### src/rtl/decoder_scan_sequencer.sv
// decoder_scan_sequencer
// Drives the select pair (sel_a, sel_b) and enable of a 2-to-4 decoder through
// slots 0..3 in a timed round-robin scan. Each slot gets DWELL_CYCLES of enable
// followed by BLANK_CYCLES with the enable low. The select only moves on the
// edge where the enable falls (break-before-make).
// Optional feature macro: SCAN_SKIP_EN adds skip_mask[3:0] to skip slots.
module decoder_scan_sequencer #(
    parameter int DWELL_CYCLES = 16,
    parameter int BLANK_CYCLES = 2
) (
    input  logic       clk,
    input  logic       rst_n,
    input  logic       run,
    input  logic       hold,
`ifdef SCAN_SKIP_EN
    input  logic [3:0] skip_mask,
`endif
    output logic       sel_a,
    output logic       sel_b,
    output logic       dec_enable,
    output logic       frame_done,
    output logic       busy
);

    localparam int MAX_CYCLES = (DWELL_CYCLES > BLANK_CYCLES) ? DWELL_CYCLES : BLANK_CYCLES;
    localparam int CNT_W      = $clog2(MAX_CYCLES + 1);
    localparam logic [CNT_W-1:0] DWELL_LOAD = CNT_W'(DWELL_CYCLES - 1);
    localparam logic [CNT_W-1:0] BLANK_LOAD = CNT_W'(BLANK_CYCLES - 1);

    typedef enum logic [1:0] {
        IDLE  = 2'd0,
        DWELL = 2'd1,
        BLANK = 2'd2
    } state_t;

    state_t           state;
    logic [1:0]       slot;
    logic [CNT_W-1:0] timer;

    // Slot selection for the next advance / start.
    logic [1:0] adv_slot;
    logic       adv_ok;
    logic       adv_wrap;
    logic [1:0] start_slot;
    logic       start_ok;

`ifdef SCAN_SKIP_EN
    // First unmasked slot searching from+1, from+2, from+3, from (mod 4).
    // Returns {found, index}.
    function automatic logic [2:0] next_open(input logic [1:0] from, input logic [3:0] mask);
        logic [2:0] res;
        logic [1:0] idx;
        res = '0;
        for (int unsigned k = 4; k >= 1; k--) begin
            idx = from + 2'(k);
            if (!mask[idx]) begin
                res = {1'b1, idx};
            end
        end
        return res;
    endfunction

    // Next-slot search; a wrap (next index not above current) marks the frame end.
    always_comb begin
        logic [2:0] a;
        logic [2:0] s;
        a          = next_open(slot, skip_mask);
        s          = next_open(2'd3, skip_mask);
        adv_ok     = a[2];
        adv_slot   = a[1:0];
        adv_wrap   = a[2] && (a[1:0] <= slot);
        start_ok   = s[2];
        start_slot = s[1:0];
    end
`else
    // Plain round-robin: every slot is visited, slot 3 closes the frame.
    always_comb begin
        adv_ok     = 1'b1;
        adv_slot   = slot + 2'd1;
        adv_wrap   = (slot == 2'd3);
        start_ok   = 1'b1;
        start_slot = 2'd0;
    end
`endif

    assign sel_a = slot[1];
    assign sel_b = slot[0];

    // Scan FSM: timer, slot and all outputs; hold freezes everything but frame_done.
    always_ff @(posedge clk or negedge rst_n) begin
        if (!rst_n) begin
            state      <= IDLE;
            slot       <= '0;
            timer      <= '0;
            dec_enable <= 1'b0;
            frame_done <= 1'b0;
            busy       <= 1'b0;
        end else if (hold) begin
            frame_done <= 1'b0;
        end else begin
            frame_done <= 1'b0;
            case (state)
                IDLE: begin
                    dec_enable <= 1'b0;
                    busy       <= 1'b0;
                    if (run && start_ok) begin
                        state      <= DWELL;
                        slot       <= start_slot;
                        timer      <= DWELL_LOAD;
                        dec_enable <= 1'b1;
                        busy       <= 1'b1;
                    end
                end
                DWELL: begin
                    if (timer == '0) begin
                        dec_enable <= 1'b0;
                        frame_done <= adv_wrap;
                        if (adv_ok) begin
                            state <= BLANK;
                            slot  <= adv_slot;
                            timer <= BLANK_LOAD;
                        end else begin
                            state <= IDLE;
                            slot  <= '0;
                            timer <= '0;
                            busy  <= 1'b0;
                        end
                    end else begin
                        timer <= timer - 1'b1;
                    end
                end
                BLANK: begin
                    if (timer == '0) begin
                        if (run) begin
                            state      <= DWELL;
                            timer      <= DWELL_LOAD;
                            dec_enable <= 1'b1;
                        end else begin
                            state <= IDLE;
                            slot  <= '0;
                            busy  <= 1'b0;
                        end
                    end else begin
                        timer <= timer - 1'b1;
                    end
                end
                default: begin
                    state      <= IDLE;
                    slot       <= '0;
                    timer      <= '0;
                    dec_enable <= 1'b0;
                    busy       <= 1'b0;
                end
            endcase
        end
    end

endmodule

### config.mk
export PLATFORM = ihp-sg13g2
export DESIGN_NAME = decoder_scan_sequencer
export DESIGN_NICKNAME = d
export VERILOG_FILES = /design/src/rtl/decoder_scan_sequencer.sv
export SDC_FILE = /design/constraint.sdc
export NUM_CORES = 1
export LEC_CHECK = 0
export BUFFER_PORTS_ARGS = -buffer_cell sg13g2_buf_2
export CELL_PAD_IN_SITES_DETAIL_PLACEMENT = 0
export CELL_PAD_IN_SITES_GLOBAL_PLACEMENT = 1
export CORE_AREA = 20 20 83 86
export CTS_BUF_LIST = sg13g2_buf_2
export CTS_CLUSTER_SIZE = 8
export DETAILED_ROUTE_END_ITERATION = 12
export DIE_AREA = 0 0 103 106
export PLACE_DENSITY_LB_ADDON = 0.1
export SYNTH_ARGS = -nofsm -noshare
export SYNTH_HDL_FRONTEND = slang
export SYNTH_SLANG_ARGS = --single-unit
### constraint.sdc
create_clock -name clk -period 1.3 [get_ports clk]
set_input_delay 0.13 -clock clk [delete_from_list [all_inputs] [get_ports clk]]
set_output_delay 0.13 -clock clk [all_outputs]
set_load 0.005 [all_outputs]
==> reports/metrics.cfg, run 1 <==
[worst_hold_path]
hold_class=in -> async

[clocking]
root_buffer=buf_2
hold_buffers=0
cts_buffer_depth=2
cts_resized=0
htree_levels=1
clkTransAtPathRegs_ns=0.08
cts_buffers=3
postCtsSetupBuffers=0
clkSinkCount=12
cts_tree=done
clkLatencyLatePin_ns=0.18

[die]
die_x_um=103
core-area_sq_mm=0.00377
n_tap_cell=0
io-pin-count=9
placementRows=16
initial_core_util_pct=38.3
die_h_um=106
dieArea_sq_mm=0.0109

[detailed_routing]
drt_pass1_iterations=4
wl_mm=3.15
vias=805
drtIter0Drc=62
via_per_inst=6.76
post_drt_wl_per_cell_um=26.4
remaining_drc_errors=0
detail-route-antenna-nets=0

[cells_and_area]
fin_nets=125
areaGrowthSynthToFinish_pct=7.79
diodes=0
utilization_pct=41.3
layout-drive-gt1-share_pct=11.8

[grt]
grtUsageTotal_pct=4.14
grt_pass1_wl_mm=4.94
antenna_found_initial=0
grt-ovfl-total=0
first_global_vias=760
grt_max_degree=9

[pwr]
clockPowerShare_pct=8.4
combPwrFrac_pct=40.1
p_seq_share_pct=51.5
p_sw_uw=540
power.density_mw_per_mm2=978
total_power_mw=1.52
swShare_pct=35.5
peakVddDrop_mv=5.04
leakagePower_nw=143
internal_power_uw=982

[worst_setup_path]
crit_fanout=5
end_kind=flip-flop
worstPathRequired_ns=1.37
path_class=reg -> reg
cp.arrival_ns=1.29
critPathLaunchType=flip-flop

[synth]
post_synth.cell_area_avg_sq_um=13.9
ys_types=23
synthMuxAreaShare_pct=0
synth_simple_gate_area_share_pct=26.1
synth_cells=104
synth_comb_area_leader=compound AO/OA/AOI/OAI gates
ys_warn_count=1
ys_ff_latch=12
synth-seq-area-share_pct=40.7
post_synth_instance_area_sq_mm=0.00144
synth_nets=108
synth_compound_area_share_pct=26.7
synth-xor-area-share_pct=0

[flow_run]
maxCapViolations=0

[sta]
drv_fanout=0
relSlewSlack_pct=87.2
setup_violations=0
timing.final.crit_share_pct=94.2
tns_ns=0
hold_viol_final=0
rsz0062_at_grt=no
fmax_mhz=817
min_period_ns=1.22
tightestPinTransition_ns=0.321
slew_viol_final=0
setup_ws_ns=0.0753
clock_skew_ns=0.0136

[place]
portBuffers=8
hpwl_mm=2.37
gp_congestion=0.474
pre_cts_slack_ns=0.0858

[run_status]
outcome=complete, no violations

-- sequential cells by signal, indices dropped and copies added (netlist names) --
register,count
frame_done,1
dec_enable,1
busy,1
state,2
slot,2
timer,5
-- through the flow --
| step | cell area [sq um] | instances | hold WS [ns] |
|---|---|---|---|
| global route | 1560 | 119 | 0.185 |
| finish | 1560 | 119 | 0.186 |
| CTS | 1560 | 119 | 0.187 |
| floorplan | 1440 | 104 | 0.227 |
| global placement | 1530 | 116 | 0.294 |
| detailed placement | 1530 | 116 | 0.305 |
-- cells in the final DEF, fill, tap and decap left out, types with 3 or more instances in the layout --
master and instances:
inv_1 6, nor3_1 5, a21oi_1 11, nand2_1 10
a22oi_1 6, nor2_1 5, nand2b_1 5, o21ai_1 20
buf_2 11, nand3_1 3, dfrbpq_1 12, buf_1 10
-- worst max-delay path: stages (launching register included) --
cell and delay, ns:
dfrbpq_1 0.23, or4_2 0.29, nor3_1 0.28, a22oi_1 0.13, o21ai_1 0.11, a21o_1 0.09
-- area by class of cell --
type / count / area, sq um
Fill cell: 246 / 2220
Multi-Input combinational cell: 80 / 764
Sequential cell: 12 / 588
Timing Repair Buffer: 18 / 145
Inverter: 6 / 32.7
Clock buffer: 3 / 27.2
-- synth_stat cells --
master	n	area share, %
nor2_2	1	0.75
nand3_1	3	1.9
nand2_1	10	5.0
a221oi_1	1	1.0
nand2b_1	5	3.1
a21oi_1	11	6.9
or4_2	1	1.1
or4_1	1	1.0
and2_1	2	1.3
a21o_1	2	1.8
nor4_2	1	1.5
nor2_1	5	2.5
buf_8	1	1.6
nor2b_1	2	1.3
a22oi_1	6	4.5
buf_1	5	2.5
nor3_1	5	3.1
nor4_1	1	0.75
o21ai_1	20	13
and4_1	1	1.0
dfrbpq_1	12	41
inv_1	6	2.3
nand3b_1	2	1.8
-- cells by family (layout without fill, tap and decap cells) --
| logic type | Yosys count | in the layout |
|---|---|---|
| flops | 12 | 12 |
| simple gates | 40 | 40 |
| buf+inv | 12 | 27 |
| compound gates | 40 | 40 |
-- power by group through the flow --
stage                     combinational, mW  sequential (mW)  clock [mW]
after floorplan                       0.464            0.767           0
after CTS                             0.612            0.785       0.133
after global placement                0.599            0.789           0
after detailed placement              0.607            0.797           0
after global routing                  0.683            0.799       0.144
final                                 0.611            0.784       0.127
-- path summary, 6_finish.rpt --
path                       startpoint    endpoint  slack, ns  depth (start not counted)
hold reg to reg                  busy        busy       0.33                          2
hold / removal                  rst_n     slot[0]       0.19                          1
max in group asynchronous       rst_n    timer[1]       0.82                          2
setup reg to reg             timer[1]  dec_enable       0.08                          5
setup / recovery             timer[1]  dec_enable       0.08                          5
min in group clk                  run        busy       0.24                          3
-- routing by layer --
| layer | vias up | global-route usage (%) | wire (um) |
|---|---|---|---|
| Metal1 | 412 | - | - |
| Metal2 | 372 | 10.8 | 1620 |
| Metal3 | 21 | 6.42 | 1430 |
| Metal4 | 0 | 0 | 103 |
| Metal5 | - | 0 | 0 |
Note: power is estimated with default switching activity, not from simulation.
==> inputs of run 2 (changes only) <==
Settings changed: ABC_AREA from default to 1.
==> run 2 against run 1 <==
Net effect:
- via count is 30% lower
- sequential power is 4.1% lower
- clock power is 9% lower
- first-iteration DRC count is 61% lower
- design area is 17% lower
- final cell count is 14% lower
- synthesized area is 18% lower
- non-clock buffer count is 9 lower
- global-route usage is 1.1 points lower
- critical path type unchanged
- largest cell class is now registers
- highest routed layer unchanged
==> reports/metrics.cfg, run 2 <==
[run_status]
outcome=complete, no violations

[grt]
grt_pass1_wl_mm=3.61  ; -27%
grt_max_degree=9  ; unchanged
first_global_vias=635  ; -16%
grtUsageTotal_pct=3.07  ; -1.1 points
grt-ovfl-total=0  ; unchanged
antenna_found_initial=0  ; unchanged

[synth]
ys_ff_latch=12  ; unchanged
post_synth_instance_area_sq_mm=0.00119  ; -18%
synth_most_common_cell=nand2_1
ys_types=13  ; -43%
synth_common_cells=nand2_1, inv_1, dfrbpq_1, o21ai_1, nor2_1
synth_top_flop_cell=dfrbpq_1
synth_area_leaders=dfrbpq_1, nand2_1, o21ai_1
synth_top_area_share_pct=49.5  ; +8.8 points
synth-seq-area-share_pct=49.5  ; +8.8 points
post_synth.cell_area_avg_sq_um=13.2  ; -5.1%
synth_nets=94  ; -13%
synth_top_cell_by_area=dfrbpq_1
synth_cells=90  ; -13%
ys_warn_count=1  ; unchanged

[die]
n_tap_cell=0  ; unchanged
die_h_um=106  ; unchanged
io-pin-count=9  ; unchanged
initial_core_util_pct=31.4  ; -6.8 points
core-area_sq_mm=0.00377  ; unchanged
placementRows=16  ; unchanged
die_x_um=103  ; unchanged
dieArea_sq_mm=0.0109  ; unchanged

[detailed_routing]
detail-route-antenna-nets=0  ; unchanged
via_per_inst=5.50  ; -19%
vias=561  ; -30%
wl_mm=2.02  ; -36%
drt_pass1_iterations=4  ; unchanged
remaining_drc_errors=0  ; unchanged
drtIter0Drc=24  ; -61%
post_drt_wl_per_cell_um=19.8  ; -25%

[worst_setup_path]
critPathLaunchType=flip-flop
cp.arrival_ns=1.17  ; -0.12 ns
end_kind=flip-flop
r2r_setup_slack_ns=0.19  ; +0.11 ns
timing.rr.end=state[0]
crit_fanout=6  ; +1
critPathLaunch=timer[0]
worstSetupEndpoint=state[0]
reg2regPathDepth=6  ; +1
path_class=reg -> reg
worstPathRequired_ns=1.36  ; about the same
reg2reg_from=timer[0]

[cells_and_area]
layout-drive-gt1-share_pct=12.7  ; +0.98 points
final_common_cell=nand2_1
multi_input_area_sq_um=517  ; -32%
areaGrowthSynthToFinish_pct=9.02
regArea_sq_um=588  ; unchanged
largest_reg_flops=5  ; unchanged
reg_top3=timer: 5 flops, slot: 2 flops, state: 2 flops
utilization_pct=34.3  ; -7.0 points
regMostFlops=timer
final_cell_mix=nand2_1, inv_1, dfrbpq_1
fin_cells=102  ; -14%
fin_nets=108  ; -14%
final.fill_count=267  ; +8.5%
diodes=0  ; unchanged

[sta]
tightestPinTransition_ns=0.236  ; -0.0853 ns
hold_viol_final=0  ; unchanged
relSlewSlack_pct=90.6  ; +3.4 points
drv_fanout=0  ; unchanged
tns_ns=0  ; unchanged
fmax_mhz=898  ; +10%
setup_ws_ns=0.186  ; +0.111 ns
setup_violations=0  ; unchanged
timing.final.crit_share_pct=85.7  ; -8.5 points
slew_viol_final=0  ; unchanged
rsz0062_at_grt=no
min_period_ns=1.11  ; -0.111 ns
clock_skew_ns=0.00482  ; -0.00874 ns

[clocking]
root_buffer=buf_2
clkSinkCount=12  ; unchanged
postCtsSetupBuffers=0  ; unchanged
hold_buffers=0  ; unchanged
cts_tree=done
clkTransAtPathRegs_ns=0.07  ; about the same
clkLatencyLatePin_ns=0.16  ; -0.02 ns
cts_buffer_depth=2  ; unchanged
cts_buffers=3  ; unchanged
cts_resized=0  ; unchanged
htree_levels=1  ; unchanged

[pwr]
total_power_mw=1.31  ; -14%
leakagePower_nw=156  ; +9.2%
power.density_mw_per_mm2=1010  ; +3.4%
peakVddDrop_mv=4.86  ; -3.6%

[worst_hold_path]
hold_class=in -> reg

[place]
gp_congestion=0.487  ; +2.6%
dp_cells=99  ; -15%
portBuffers=8  ; unchanged
hpwl_mm=1.62  ; -31%
pre_cts_slack_ns=0.212  ; +0.126 ns

[flow_run]
maxCapViolations=0  ; unchanged

[run 2: changes by cell type after synthesis, sizes merged, moves of 5 or more]
cell   change
a22oi      -6
nand2     +19
buf        -6
nor3       -5
a21oi      -6
o21ai     -10
inv        +9
[run 2: power breakdown]
part / switching [mW] / internal [mW]
Sequential: 0.0593 / 0.692
Clock: 0.0700 / 0.0462
Combinational: 0.277 / 0.163
Total: 0.406 / 0.901
[run 2: worst max-delay path: stages (launching register included)]
cell	delay (ns)
dfrbpq_1	0.21
nor2_2	0.11
nand4_1	0.23
nand2_2	0.13
nand2_1	0.12
a21oi_1	0.11
nand2b_1	0.09
[run 2: kinds of logic after synthesis]
| family | count (synthesis) | share of synthesized area, % |
|---|---|---|
| AO/OA/AOI/OAI | 15 | 11.5 |
| buffers and inverters | 15 | 6.88 |
| flip-flops | 12 | 49.5 |
| AND/OR/NAND/NOR | 48 | 32.1 |
[run 2: layout make-up]
cell class	instances	area share, %
Timing Repair Buffer	9	6.17
Sequential cell	12	45.4
Clock buffer	3	2.10
Multi-Input combinational cell	63	40.0
Inverter	15	6.31
[run 2: worst min path at each step]
| stage | cells past startpoint | slack [ns] | startpoint | endpoint |
|---|---|---|---|---|
| final | 2 | 0.12 | hold | frame_done |
| after global routing | 2 | 0.12 | hold | frame_done |
| after CTS | 2 | 0.11 | hold | frame_done |
| after detailed placement | 2 | 0.29 | timer[2] | timer[2] |
| after global placement | 2 | 0.28 | timer[2] | timer[2] |
| after floorplan | 1 | 0.19 | hold | frame_done |
[run 2: layer usage]
layer	vias to the layer above	global-route usage, %	routed length, um
Metal4	0	0	13
Metal5	-	0	0
Metal2	241	6.90	945
Metal3	4	5.56	1060
Metal1	316	-	-
[run 2: metrics by stage]
step           instance area (sq um)  hold WS, ns
2_1_floorplan                   1190        0.191
3_3_place_gp                    1270        0.281
3_5_place_dp                    1270        0.286
4_1_cts                         1290        0.113
5_1_grt                         1290        0.122
6_report                        1290        0.117
==> inputs of run 3 (changes only) <==
Settings changed: ABC_AREA 1 to default, PLACE_DENSITY from default to 0.77, PLACE_DENSITY_LB_ADDON 0.1 to default, SLEW_MARGIN from default to 30.
==> run 3 against run 2 <==
Net effect:
- clock-buffer cell count did not move
- largest cell class is now multi-input combinational cells
- clock power up 11%
- routed wire length increased by 42%
- largest power group unchanged
==> reports/metrics.cfg, run 3 (same netlist as run 1, synthesis figures left out) <==
[worst_setup_path]
worst-path-stages=5  ; -1
worstSetupEndpoint=slot[1]
cp.arrival_ns=1.18  ; about the same
end_kind=flip-flop
critPathMaxStageDelay_ns=0.30  ; +0.07 ns
timing.rr.end=slot[1]
r2r_setup_slack_ns=0.18  ; about the same
worstPathRequired_ns=1.36  ; about the same
cp_cell_sequence=or4_2 -> nor2_2 -> a221oi_1 -> or4_1 -> nand3_1
cp_num_buf_inv=0  ; unchanged
path_class=reg -> reg
reg2regPathDepth=5  ; -1
critPathLaunchType=flip-flop
critPathLaunch=timer[1]
reg2reg_from=timer[1]
crit_family=simple AND/OR/NAND/NOR gates
cp_slowest_cell=or4_2
crit_fanout=5  ; -1

[grt]
metal4_usage_pct=0  ; unchanged
grt-ovfl-total=0  ; unchanged
grtUsageTotal_pct=3.92  ; +0.85 points
first_global_vias=781  ; +23%
grt_util_metal3_pct=6.55  ; +0.99 points
antenna_found_initial=0  ; unchanged
busiest_layer=Metal2
use_metal2_pct=9.56  ; +2.7 points
grt_max_degree=9  ; unchanged
grt_pass1_wl_mm=4.71  ; +30%

[clocking]
htree_levels=1  ; unchanged
cts_tree=done
cts_buffers=3  ; unchanged
clkLatencyLatePin_ns=0.17  ; about the same
hold_buffers=0  ; unchanged
clkTransAtPathRegs_ns=0.08  ; about the same
cts_resized=0  ; unchanged
root_buffer=buf_2
postCtsSetupBuffers=0  ; unchanged
cts_buffer_depth=2  ; unchanged
clkSinkCount=12  ; unchanged

[sta]
drv_fanout=0  ; unchanged
timing.final.crit_share_pct=85.8  ; +0.14 points
setup_violations=0  ; unchanged
min_period_ns=1.12  ; +0.00183 ns
relSlewSlack_pct=87.8  ; -2.8 points
clock_skew_ns=0.00326  ; -0.00157 ns
rsz0062_at_grt=no
tightestPinTransition_ns=0.306  ; +0.0703 ns
slew_viol_final=0  ; unchanged
fmax_mhz=897  ; -0.16%
tns_ns=0  ; unchanged
hold_viol_final=0  ; unchanged

[cells_and_area]
areaGrowthSynthToFinish_pct=8.79
final_cell_mix=o21ai_1, dfrbpq_1, buf_1
largest_reg_flops=5  ; unchanged
final_common_cell=o21ai_1
diodes=0  ; unchanged
fin_nets=127  ; +18%
layout-drive-gt1-share_pct=11.6  ; -1.2 points
reg_top3=timer: 5 flops, slot: 2 flops, state: 2 flops
regMostFlops=timer

[die]
placementRows=16  ; unchanged
core-area_sq_mm=0.00377  ; unchanged
die_x_um=103  ; unchanged
io-pin-count=9  ; unchanged
die_h_um=106  ; unchanged
initial_core_util_pct=38.3  ; +6.8 points
dieArea_sq_mm=0.0109  ; unchanged
n_tap_cell=0  ; unchanged

[place]
hpwl_mm=2.22  ; +37%
portBuffers=8  ; unchanged
gp_congestion=0.488  ; +0.29%

[detailed_routing]
drt_pass1_iterations=4  ; unchanged
drtIter0Drc=55  ; +130%
remaining_drc_errors=0  ; unchanged
via_per_inst=6.69  ; +22%
vias=810  ; +44%
post_drt_wl_per_cell_um=23.7  ; +20%
detail-route-antenna-nets=0  ; unchanged
wl_mm=2.87  ; +42%

[worst_hold_path]
min_from=hold
hold_class=in -> reg

[pwr]
peakVddDrop_mv=5.39  ; +11%
power.density_mw_per_mm2=970  ; -4.1%
leakagePower_nw=143  ; -8.0%
total_power_mw=1.52  ; +16%

[flow_run]
maxCapViolations=0  ; unchanged

[run_status]
outcome=complete, no violations

[run 3: per-stage QoR]
step                      cell area (sq um)  hold WS (ns)  setup WS (ns)  cells  utilization [%]
after floorplan                        1440         0.227          0.204    104                -
after global placement                 1540         0.292          0.231    118             40.9
after detailed placement               1540         0.302          0.203    118             40.9
after CTS                              1570         0.192          0.180    121             41.6
after global routing                   1570         0.196          0.112    121             41.6
final                                  1570         0.196          0.185    121             41.6
[run 3: worst min-delay path by stage]
stage,to,slack (ns),depth (start not counted)
2_1_floorplan,busy,0.23,0
3_3_place_gp,busy,0.29,2
3_5_place_dp,busy,0.30,2
4_1_cts,timer[2],0.19,3
5_1_grt,timer[2],0.20,3
6_report,timer[2],0.20,3
[run 3: worst register-to-register path: stages, from the launching register on]
cell and delay (ns):
dfrbpq_1 0.23, or4_2 0.30, nor2_2 0.07, a221oi_1 0.14
or4_1 0.22, nand3_1 0.05
[run 3: cell type report]
class	instances	area (sq um)
clock buffers	3	27.2
inverters	6	32.7
flip-flops and latches	12	588
fillers	242	2200
repair buffers	20	160
multi-input cells	80	764
[run 3: per-layer routing]
layer | vias up | wire length (um)
Metal1 | 418 | -
Metal2 | 378 | 1520
Metal3 | 12 | 1300
Metal4 | 2 | 41
Metal5 | - | 5
[run 3: power by group]
part / internal (mW) / switching (mW) / total (mW)
logic: 0.254 / 0.352 / 0.606
clock network: 0.0465 / 0.0826 / 0.129
registers: 0.686 / 0.102 / 0.788
total: 0.987 / 0.536 / 1.52
